`src/rtl/micro_ondas_ctrl.sv`:
```
// micro_ondas_ctrl: microwave cooking sequencer. Builds an M:SS entry from
// keypad digits, drives the countdown timer and gates the magnetron.
// Ports:
//   clock, resetn                   clock and async active-low reset
//   keypad[9:0]                     one-hot digit keys
//   startn, stopn, clearn           active-low buttons
//   door_closed, timer_zero         door switch, timer at 0:00
//   timer_load, timer_data[11:0]    load pulse and BCD entry
//   timer_dec, timer_clear          1 s decrement pulse, clear pulse
//   mag_on, done                    magnetron enable, finished indicator
module micro_ondas_ctrl #(
  parameter int TICKS_PER_SEC = 100,
  parameter int DONE_HOLD     = 3
) (
  input  logic        clock,
  input  logic        resetn,
  input  logic [9:0]  keypad,
  input  logic        startn,
  input  logic        stopn,
  input  logic        clearn,
  input  logic        door_closed,
  input  logic        timer_zero,
  output logic        timer_load,
  output logic [11:0] timer_data,
  output logic        timer_dec,
  output logic        timer_clear,
  output logic        mag_on,
  output logic        done
);

  localparam int HOLD = DONE_HOLD * TICKS_PER_SEC;
  localparam int PW = (TICKS_PER_SEC > 1) ? $clog2(TICKS_PER_SEC) : 1;
  localparam int DW = (HOLD > 1) ? $clog2(HOLD) : 1;
  localparam logic [PW-1:0] P_MAX = PW'(TICKS_PER_SEC - 1);
  localparam logic [DW-1:0] D_MAX = DW'(HOLD - 1);

  typedef enum logic [1:0] {
    IDLE  = 2'd0,
    COOK  = 2'd1,
    PAUSE = 2'd2,
    DONE  = 2'd3
  } state_t;

  state_t        state, state_n;
  logic [11:0]   entry_n;
  logic [PW-1:0] presc, presc_n;
  logic [DW-1:0] dcnt, dcnt_n;
  logic          start_q, stop_q, clear_q;
  logic [9:0]    key_q;
  logic          load_n, dec_n, clr_n;

  logic       start_ev, stop_ev, clr_ev, key_ev, any_ev;
  logic [3:0] digit;

  assign start_ev = start_q & ~startn;
  assign stop_ev  = stop_q & ~stopn;
  assign clr_ev   = clear_q & ~clearn;
  // A key counts only when the pad was released before and exactly one
  // line is now active; chords and held keys do nothing.
  assign key_ev   = (key_q == '0) && $onehot(keypad);
  assign any_ev   = start_ev | stop_ev | clr_ev | key_ev;

  always_comb begin
    digit = '0;
    for (int k = 0; k < 10; k++) begin
      if (keypad[k]) digit = 4'(k);
    end
  end

  always_comb begin
    state_n = state;
    entry_n = timer_data;
    presc_n = presc;
    dcnt_n  = dcnt;
    load_n  = 1'b0;
    dec_n   = 1'b0;
    clr_n   = 1'b0;
    case (state)
      IDLE: begin
        if (clr_ev) begin
          entry_n = '0;
          clr_n   = 1'b1;
        end else if (start_ev && door_closed
                     && timer_data != '0) begin
          state_n = COOK;
          presc_n = '0;
        end else if (key_ev) begin
          entry_n = {timer_data[7:0], digit};
          load_n  = 1'b1;
        end
      end
      COOK: begin
        if (clr_ev) begin
          state_n = IDLE;
          entry_n = '0;
          clr_n   = 1'b1;
        end else if (timer_zero) begin
          state_n = DONE;
          dcnt_n  = '0;
        end else if (!door_closed || stop_ev) begin
          state_n = PAUSE;
        end else if (presc == P_MAX) begin
          presc_n = '0;
          dec_n   = 1'b1;
        end else begin
          presc_n = presc + 1'b1;
        end
      end
      PAUSE: begin
        if (clr_ev || stop_ev) begin
          state_n = IDLE;
          entry_n = '0;
          clr_n   = 1'b1;
        end else if (start_ev && door_closed) begin
          state_n = COOK;
        end
      end
      DONE: begin
        if (any_ev || dcnt == D_MAX) begin
          state_n = IDLE;
          entry_n = '0;
          clr_n   = 1'b1;
        end else begin
          dcnt_n = dcnt + 1'b1;
        end
      end
      default: state_n = IDLE;
    endcase
  end

  always_ff @(posedge clock or negedge resetn) begin
    if (!resetn) begin
      state       <= IDLE;
      timer_data  <= '0;
      presc       <= '0;
      dcnt        <= '0;
      start_q     <= 1'b1;
      stop_q      <= 1'b1;
      clear_q     <= 1'b1;
      key_q       <= '0;
      timer_load  <= 1'b0;
      timer_dec   <= 1'b0;
      timer_clear <= 1'b0;
      mag_on      <= 1'b0;
      done        <= 1'b0;
    end else begin
      state       <= state_n;
      timer_data  <= entry_n;
      presc       <= presc_n;
      dcnt        <= dcnt_n;
      start_q     <= startn;
      stop_q      <= stopn;
      clear_q     <= clearn;
      key_q       <= keypad;
      timer_load  <= load_n;
      timer_dec   <= dec_n;
      timer_clear <= clr_n;
      mag_on      <= (state_n == COOK);
      done        <= (state_n == DONE);
    end
  end

endmodule

```
`config.mk`:
```
export PLATFORM = ihp-sg13g2
export DESIGN_NAME = micro_ondas_ctrl
export DESIGN_NICKNAME = d
export VERILOG_FILES = /design/src/rtl/micro_ondas_ctrl.sv
export SDC_FILE = /design/constraint.sdc
export NUM_CORES = 1
export LEC_CHECK = 0
export BUFFER_PORTS_ARGS = -buffer_cell sg13g2_buf_2
export CAP_MARGIN = 10
export CORE_ASPECT_RATIO = 1.75
export CORE_UTILIZATION = 47
export DETAILED_ROUTE_END_ITERATION = 6
export GPL_TIMING_DRIVEN = 0
export PLACE_DENSITY = 0.8
export SYNTH_ARGS = -nofsm -noshare
export SYNTH_HDL_FRONTEND = slang
export SYNTH_SLANG_ARGS = --single-unit
```
`constraint.sdc`:
```
create_clock -name clock -period 1.8 [get_ports clock]
set_clock_uncertainty 0.15 [all_clocks]
set_input_delay 0.36 -clock clock [delete_from_list [all_inputs] [get_ports clock]]
set_output_delay 0.36 -clock clock [all_outputs]
set_load 0.02 [all_outputs]
```
==> qor.csv, run 1 <==
metric;value;unit
yosysUniqueCellTypes;30;
synth.ff_latch_count;48;
synth_ff_type;dfrbpq_1;
path_buf_inv;3;
coreArea;0.00910;mm²
clkPwrFrac;0.181;
io_buffers;33;
whs;68.2;ps
synth_top_area_share;0.533;
drtPass1Iterations;4;
drt_iter0_markers;183;
initial_utilization;0.485;
drv_fanout;0;
track_usage;0.0645;
cp.required;1760;ps
ys.warnings.count;1;
fin_ws;61.5;ps
antenna_found_initial;0;
drc;0;
multi_input_area;0.00186;mm²
hold_path_class;primary input to flop;
power_switching;388;µW
vias;2083;
synth_most_common_cell;dfrbpq_1;
numCtsBuffers;9;
clock.fmax;575;MHz
grt_pass1_vias;2023;
drt-wirelength-per-cell;23.5;µm
crit_path_end_kind;flop;
die_y;163;µm
p_int;1850;µW
clock-root-buffer;buf_4;
crit_path_start_kind;primary input;
design_area;0.00512;mm²
grt_pass1_wl;12600;µm
rows;33;
placed_cell_area;0.00479;mm²
max_cap_violations;0;
regArea;0.00235;mm²
synthTopCellsByArea;dfrbpq_1 (53%), o21ai_1 (6.2%), nand2_1 (4.1%);
synth_fp_nets;291;
n_fill_cell;513;
cp_max_fo;5;
leakagePower;0.274;µW
num_io_pins;34;
path_clk_slew;50;ps
slew_viol_final;0;
rsz0062_at_grt;true;
crit_path_cell_trace;buf_2, xnor2_1, nand2b_2, a221oi_1, and4_1, nand3_1, a221oi_1, buf_4, buf_2, o21ai_1;
nets;355;
grt_max_degree;9;
finalSetupViolations;0;
synth_area_per_cell;16.1;µm²
grt_overflow;0;
cts_tree;built;
dieArea;0.0177;mm²
cts_sinks;48;
cts-hold-fix-buffers;0;
ctsLongestPathBuffers;2;
period_share;0.966;
power.share.combinational;0.102;
path_class;primary input to flop;
synthTopCellsByCount;dfrbpq_1 (48), inv_1 (30), o21ai_1 (30);
ir_drop;0.00356;V
cp.arrival;1700;ps
gp_congestion;0.462;
antenna_cells;0;
fin_tns_setup;0;ps
finalPower;2240;µW
htree_levels;3;
taps;0;
dp_slack;-490;ps
relSlewSlack;0.883;
ys_seq_area_frac;0.533;
cpPeakStageDelay;220;ps
clk-insertion-delay-late;230;ps
pwr-share-seq;0.717;
ant_nets;0;
p_sw_frac;0.173;
worstMarginPinSlew;294;ps
cpMaxStageDelayCell;and4_1;
hold_viol_final;0;
power.density;437;mW/mm²
dieWidth;108;µm
wl;7900;µm
status;complete, no violations;
syn_area;0.00441;mm²
synthCells;274;
synthToLayoutAreaGrowth;16.0;%
period_needed;1740;ps
synth_area_leader_cell;dfrbpq_1;
drive_gt1_frac;0.161;
avgViaCountPerCell;6.20;
worst_path_dominant_cell_family;compound AO/OA/AOI/OAI gates;
dp_hpwl;6120;µm
-- per-stage QoR --
stage          utilization  instances
2_1_floorplan            -        274
3_3_place_gp         0.518        307
3_5_place_dp         0.527        318
4_1_cts              0.543        329
5_1_grt              0.562        336
6_report             0.562        336
-- path summary, 6_finish.rpt --
check	slack [ps]	end	cells after the start	start
setup / recovery	60	timer_data[3]	10	keypad[1]
hold / removal	70	key_q[7]	1	keypad[7]
setup reg to reg	120	timer_data[3]	10	dcnt[3]
hold reg to reg	170	timer_data[10]	2	timer_data[10]
max in group asynchronous	640	timer_data[11]	4	resetn
min in group asynchronous	330	timer_dec	2	resetn
-- placed cells by master, fill, tap and decap left out, types with 2 or more instances in the layout --
cell	count
nand3b_1	3
and4_1	2
nor4_1	8
and2_1	8
a21oi_1	17
buf_2	36
xnor2_1	5
buf_16	3
inv_1	30
a21o_1	7
nor2_1	21
buf_4	10
and3_1	3
nand4_1	5
a22oi_1	2
nor2b_1	7
dfrbpq_1	48
nand2_1	25
o21ai_1	30
buf_1	19
or2_1	7
xor2_1	6
nor3_1	5
a221oi_1	4
mux2_1	2
nand2b_1	8
nand3_1	9
-- registers in the layout (all words and copies together), names as in the netlist, 2 cells and up --
name / cells
key_q: 10
timer_data: 12
dcnt: 9
state: 2
presc: 7
-- area by class of cell --
type | instances | share of cell area
plain buffers | 6 | 0.0103
clock buffers | 9 | 0.0255
inverters | 30 | 0.0319
multi-input cells | 190 | 0.363
flip-flops and latches | 48 | 0.459
repair buffers | 53 | 0.110
-- timing repair --
item                       in CTS  in global routing
setup endpoints to repair      10                 17
pin swaps                       2                 12
resized for setup               1                 14
setup buffers                   2                  7
-- cell families (layout without fill, tap and decap cells) --
family / after synthesis / in the layout / synth area share
multiplexers: 2 / 2 / 0.00822
flip-flops: 48 / 48 / 0.533
AND/OR/NAND/NOR: 116 / 116 / 0.236
AO/OA/AOI/OAI: 61 / 61 / 0.138
XOR/XNOR: 11 / 11 / 0.0362
buffers and inverters: 36 / 98 / 0.0485
-- power by group through the flow --
stage	registers (µW)	clock network (µW)	logic [µW]
after floorplan	1610	0	143
after global placement	1620	0	194
after detailed placement	1620	0	212
after CTS	1600	416	213
after global routing	1610	452	258
final	1600	404	228
-- routing by layer --
layer,part of all wire,global-route usage,wire length [µm]
Metal2,0.62,0.198,4870
Metal3,0.35,0.0782,2800
Metal4,0.030,0,235
Metal5,0,0,0
No activity file was read; power rests on OpenSTA's default activity.
==> inputs of run 2 (changes only) <==
PLACE_DENSITY = 0.71   (was 0.8)
==> run 2 against run 1 <==
  * Hold slack got worse by 1.6 ps
  * Combinational power increased by 2%
  * Fmax grew 0.87%
  * Register-to-register slack is essentially flat
  * Wire length fell by 2.5%
  * Core utilization up 0.72 points
  * Largest power group unchanged
  * Largest cell class unchanged
  * Critical path type unchanged
==> qor.csv, run 2 (synthesized netlist as in run 1, its figures left out) <==
metric;value;unit;change
antenna_found_initial;0;;unchanged
slew_viol_final;0;;unchanged
hold_path_class;primary input to flop;;unchanged
worst_path_dominant_cell_family;compound AO/OA/AOI/OAI gates;;unchanged
nets;362;;was 355
gp_congestion;0.505;;was 0.462
layout_common_cells;dfrbpq_1 (48), buf_2 (33), inv_1 (30), o21ai_1 (30), buf_1 (26);;was dfrbpq_1 (48), buf_2 (36), inv_1 (30), o21ai_1 (30), nand2_1 (25)
numCtsBuffers;9;;unchanged
crit_path_cell_trace;buf_16, xor2_1, buf_2, a21o_1, and3_2, o21ai_1, nand3_1, a221oi_1, buf_4, buf_2, o21ai_1;;was buf_2, xnor2_1, nand2b_2, a221oi_1, and4_1, nand3_1, a221oi_1, buf_4, buf_2, o21ai_1
dp_slack;-491;ps;was -490 ps
dp_hpwl;5810;µm;was 6120 µm
drt-wirelength-per-cell;22.5;µm;was 23.5 µm
rows;33;;unchanged
path_buf_inv;4;;was 3
track_usage;0.0665;;was 0.0645
drive_gt1_frac;0.160;;was 0.161
cp_max_fo;4;;was 5
path_clk_slew;50;ps;about the same
path_class;primary input to flop;;unchanged
grt_overflow;0;;unchanged
fin_tns_setup;0;ps;unchanged
finalPower;2250;µW;was 2240 µW
leakagePower;0.271;µW;was 0.274 µW
crit_end;timer_data[3];;unchanged
grt_pass1_vias;2157;;was 2,023
max_cap_violations;0;;unchanged
grt_pass1_wl;13100;µm;was 12,600 µm
power.density;434;mW/mm²;was 437 mW/mm²
highest_layer;Metal4;;unchanged
grt_max_degree;9;;unchanged
ant_nets;0;;unchanged
cpPeakStageDelay;220;ps;about the same
htree_levels;3;;unchanged
r2r-end;dcnt[8];;was timer_data[3]
reg2reg_slack;120;ps;about the same
rsz0062_at_grt;true;;unchanged
drtPass1Iterations;4;;unchanged
cp.arrival;1680;ps;was 1700 ps
largest_register_ffs;12;;unchanged
layout_commonest_cell;dfrbpq_1;;unchanged
period_needed;1720;ps;was 1740 ps
multi_input_area;0.00186;mm²;about the same
die_y;163;µm;unchanged
wl_metal4;149;µm;was 235 µm
synthToLayoutAreaGrowth;17.5;%;was 16.0%
fin_ws;76.5;ps;was 61.5 ps
period_share;0.958;;was 0.966
regArea;0.00235;mm²;unchanged
hold_viol_final;0;;unchanged
num_io_pins;34;;unchanged
cts_tree;built;;unchanged
crit_path_end_kind;flop;;unchanged
rr_worst_depth;9;;was 10
drv_fanout;0;;unchanged
metal2Wirelength;4720;µm;was 4870 µm
worstSetupPathDepth;11;;was 10
dieWidth;108;µm;unchanged
cts_sinks;48;;unchanged
n_fill_cell;507;;was 513
drc;0;;unchanged
coreArea;0.00910;mm²;unchanged
dieArea;0.0177;mm²;unchanged
top_register;timer_data;;unchanged
avgViaCountPerCell;6.08;;was 6.20
worstMarginPinSlew;319;ps;was 294 ps
finalSetupViolations;0;;unchanged
ir_drop;0.00412;V;was 0.00356 V
dr_wl_metal3;2840;µm;was 2800 µm
wl;7700;µm;was 7900 µm
crit_path_start_kind;primary input;;unchanged
relSlewSlack;0.873;;was 0.883
clock-root-buffer;buf_4;;unchanged
vias;2087;;was 2,083
r2r-start;state[0];;was dcnt[3]
cp.required;1760;ps;about the same
clk-insertion-delay-late;230;ps;about the same
status;complete, no violations;;unchanged
top_regs;timer_data x12, key_q x10, dcnt x9;;unchanged
startpoint;keypad[5];;was keypad[1]
min-delay-start;keypad[7];;unchanged
io_buffers;33;;unchanged
cpMaxStageDelayCell;a221oi_1;;was and4_1
drt_iter0_markers;173;;was 183
initial_utilization;0.485;;unchanged
clock.fmax;580;MHz;was 575 MHz
taps;0;;unchanged
ctsLongestPathBuffers;2;;unchanged
antenna_cells;0;;unchanged
run 2: layout make-up:
class	instances	share of cell area
sequential	48	0.454
multi-input combinational	190	0.359
timing repair buffer	60	0.121
inverter	30	0.0315
clock buffer	9	0.0252
buffer	6	0.00980
run 2: per-stage QoR:
step           hold slack [ps]  cell area, µm²  utilization  cells
2_1_floorplan              133            4410            -    274
3_3_place_gp               148            4710        0.518    307
3_5_place_dp               149            4800        0.527    319
4_1_cts                   68.3            5000        0.550    337
5_1_grt                   39.3            5180        0.570    343
6_report                  66.5            5180        0.570    343
run 2: timing repair:
item                                    4_1_cts  5_1_grt
resized for setup                             2       17
hold buffers                                  0        0
pin swaps                                     6       15
endpoints found under the setup margin       10       25
setup buffers                                 9        7
run 2: worst min path at each step:
| stage | end | slack (ps) | cells after the start |
|---|---|---|---|
| after global routing | key_q[7] | 40 | 1 |
| after detailed placement | timer_data[9] | 150 | 2 |
| after CTS | key_q[9] | 70 | 1 |
| after global placement | timer_data[10] | 150 | 2 |
| after floorplan | presc[0] | 130 | 1 |
| final | key_q[7] | 70 | 1 |
run 2: per-layer routing:
metal | up-vias | GRT usage
Metal2 | 946 | 0.201
Metal4 | 0 | 0
Metal5 | - | 0
Metal3 | 31 | 0.0836
Metal1 | 1110 | -
run 2: worst register-to-register path, stage delays in order (launching register included):
cell      delay, ps
dfrbpq_1        260
nand2_1         140
nor4_1          210
o21ai_1          90
buf_2           120
nor4_1          160
a221oi_1         70
buf_1           160
nor3_1          120
a21o_1           90
run 2: power by group:
part	internal (µW)	switching (µW)
Combinational	115	117
Clock	184	227
Sequential	1560	48.4
==> inputs of run 3 (changes only) <==
CTS_BUF_LIST = sg13g2_buf_8   (was unset)
==> run 3 against run 2 <==
  * Non-clock buffer count did not move
  * Power is 9.6% higher
  * Via count barely moved
  * Design area is 1.6% higher
  * Critical path depth fell by 1
  * Critical endpoint unchanged
  * Wire length barely moved
  * Sequential share of layout area fell by 0.73 points
  * Worst setup slack got worse by 73 ps
==> qor.csv, run 3 (synthesized netlist as in run 1, its figures left out) <==
metric;value;unit;change
status;complete, no violations;;unchanged
dp.cells;319;;unchanged
largest_register_ffs;12;;unchanged
grt_overflow;0;;unchanged
clk-insertion-delay-late;170;ps;was 230 ps
dp_slack;-491;ps;unchanged
die_y;163;µm;unchanged
period_share;0.998;;was 0.958
design_area;0.00527;mm²;was 0.00518 mm²
layout_commonest_cell;dfrbpq_1;;unchanged
worstMarginPinSlew;307;ps;was 319 ps
grt_pass1_wl;13100;µm;unchanged
period_needed;1800;ps;was 1720 ps
min-delay-start;keypad[7];;unchanged
drt_iter0_markers;129;;was 173
p_sw_frac;0.171;;was 0.175
worst_path_dominant_cell_family;compound AO/OA/AOI/OAI gates;;unchanged
slew_viol_final;0;;unchanged
coreArea;0.00910;mm²;unchanged
rr_worst_depth;9;;unchanged
hold_depth;1;;unchanged
rsz0062_at_grt;true;;unchanged
cp.arrival;1690;ps;was 1680 ps
fin_tns_setup;0;ps;unchanged
path_class;primary input to flop;;unchanged
top_regs;timer_data x12, key_q x10, dcnt x9;;unchanged
drc;0;;unchanged
n_fill_cell;510;;was 507
pwr-share-seq;0.653;;was 0.714
holdPathEnd;key_q[7];;unchanged
synthToLayoutAreaGrowth;19.4;%;was 17.5%
cp.required;1700;ps;was 1760 ps
p_int;2040;µW;was 1850 µW
wl;7700;µm;about the same
max_cap_violations;0;;unchanged
top_register;timer_data;;unchanged
avgViaCountPerCell;6.08;;about the same
antenna_found_initial;0;;unchanged
leakagePower;0.265;µW;was 0.271 µW
initial_utilization;0.485;;unchanged
layout_common_cells;dfrbpq_1 (48), buf_2 (32), inv_1 (30), o21ai_1 (30), buf_1 (26);;was dfrbpq_1 (48), buf_2 (33), inv_1 (30), o21ai_1 (30), buf_1 (26)
rows;33;;unchanged
dp_hpwl;5810;µm;unchanged
grt_max_degree;9;;unchanged
crit_path_end_kind;flop;;unchanged
antenna_cells;0;;unchanged
drtPass1Iterations;4;;unchanged
htree_levels;3;;unchanged
fin_cells;343;;unchanged
crit_path_start_kind;primary input;;unchanged
num_io_pins;34;;unchanged
io_buffers;33;;unchanged
cp_max_fo;4;;unchanged
cts_tree;built;;unchanged
ant_nets;0;;unchanged
gp_congestion;0.505;;unchanged
dieArea;0.0177;mm²;unchanged
path_buf_inv;3;;was 4
finalSetupViolations;0;;unchanged
crit_path_cell_trace;buf_4, xnor2_1, nand2b_2, a221oi_1, and4_1, nand3_1, a221oi_1, buf_4, buf_2, o21ai_1;;was buf_16, xor2_1, buf_2, a21o_1, and3_2, o21ai_1, nand3_1, a221oi_1, buf_4, buf_2, o21ai_1
power.share.combinational;0.094;;was 0.103
reg2reg_slack;140;ps;was 120 ps
power_switching;421;µW;was 393 µW
clock-root-buffer;buf_8;;was buf_4
r2r-start;dcnt[3];;was state[0]
cpPeakStageDelay;230;ps;was 220 ps
dieWidth;108;µm;unchanged
clock.fmax;556;MHz;was 580 MHz
drv_fanout;0;;unchanged
ir_drop;0.00563;V;was 0.00412 V
track_usage;0.0666;;was 0.0665
power.density;468;mW/mm²;was 434 mW/mm²
cpMaxStageDelayCell;a221oi_1;;unchanged
relSlewSlack;0.878;;was 0.873
hold_viol_final;0;;unchanged
ctsLongestPathBuffers;2;;unchanged
cts-hold-fix-buffers;0;;unchanged
drive_gt1_frac;0.166;;was 0.160
r2r-end;timer_data[3];;was dcnt[8]
clkPwrFrac;0.253;;was 0.183
drt-wirelength-per-cell;22.4;µm;was 22.5 µm
numCtsBuffers;9;;unchanged
vias;2086;;was 2,087
cts_sinks;48;;unchanged
grt_pass1_vias;2166;;was 2,157
path_clk_slew;30;ps;was 50 ps
taps;0;;unchanged
placed_cell_area;0.00480;mm²;unchanged
nets;362;;unchanged
hold_path_class;primary input to flop;;unchanged
fin_ws;2.98;ps;was 76.5 ps
## run 3: changes by cell type in the layout (fill, tap and decap cells not counted)
cell / previous run / this run
buf_2: 33 / 32
buf_4: 11 / 4
buf_8: 3 / 11
nand2_1: 25 / 23
nand2_2: 0 / 2
## run 3: what timing repair did
| item | in CTS | in global routing |
|---|---|---|
| gates resized for setup | 9 | 13 |
| setup buffers | 10 | 8 |
| setup endpoints to repair | 10 | 28 |
| pin swaps | 6 | 19 |
## run 3: metrics by stage
stage                     utilization  hold slack [ps]  power, µW
final                           0.579              131       2460
after global routing            0.579              111       2560
after CTS                       0.563              126       2460
after detailed placement        0.527              149       1830
after global placement          0.518              148       1820
after floorplan                     -              133       1750
## run 3: layout make-up
cell class,count,area (µm²),share of cell area
clock buffer,9,212,0.0403
inverter,30,163,0.0310
timing repair buffer,60,617,0.117
multi-input combinational,190,1870,0.354
sequential,48,2350,0.446
buffer,6,58.1,0.0110
## run 3: routing by layer
layer / GRT usage / routed length [µm]
Metal2: 0.198 / 4690
Metal3: 0.0858 / 2790
Metal4: 0 / 217
Metal5: 0 / 0
## run 3: worst max path at each step
stage,from,slack [ps],depth (start not counted),end
finish,keypad[0],3,10,timer_data[3]
global placement,keypad[5],-290,9,timer_data[5]
CTS,keypad[5],1,10,timer_data[4]
detailed placement,keypad[9],-490,11,timer_data[7]
global route,keypad[3],-100,11,timer_data[8]
floorplan,keypad[0],40,8,timer_data[3]
## run 3: power by group through the flow
| stage | clock [µW] | sequential, µW | combinational, µW |
|---|---|---|---|
| floorplan | 0 | 1610 | 143 |
| global placement | 0 | 1620 | 196 |
| detailed placement | 0 | 1620 | 207 |
| CTS | 638 | 1610 | 217 |
| global route | 676 | 1620 | 265 |
| finish | 623 | 1610 | 232 |
## run 3: worst register-to-register path: cells and delay by family (launching register included)
kind                   cells  stage delay (ps)
flip-flops                 1              230
AND/OR/NAND/NOR            3              400
AO/OA/AOI/OAI              3              380
buffers and inverters      3              370
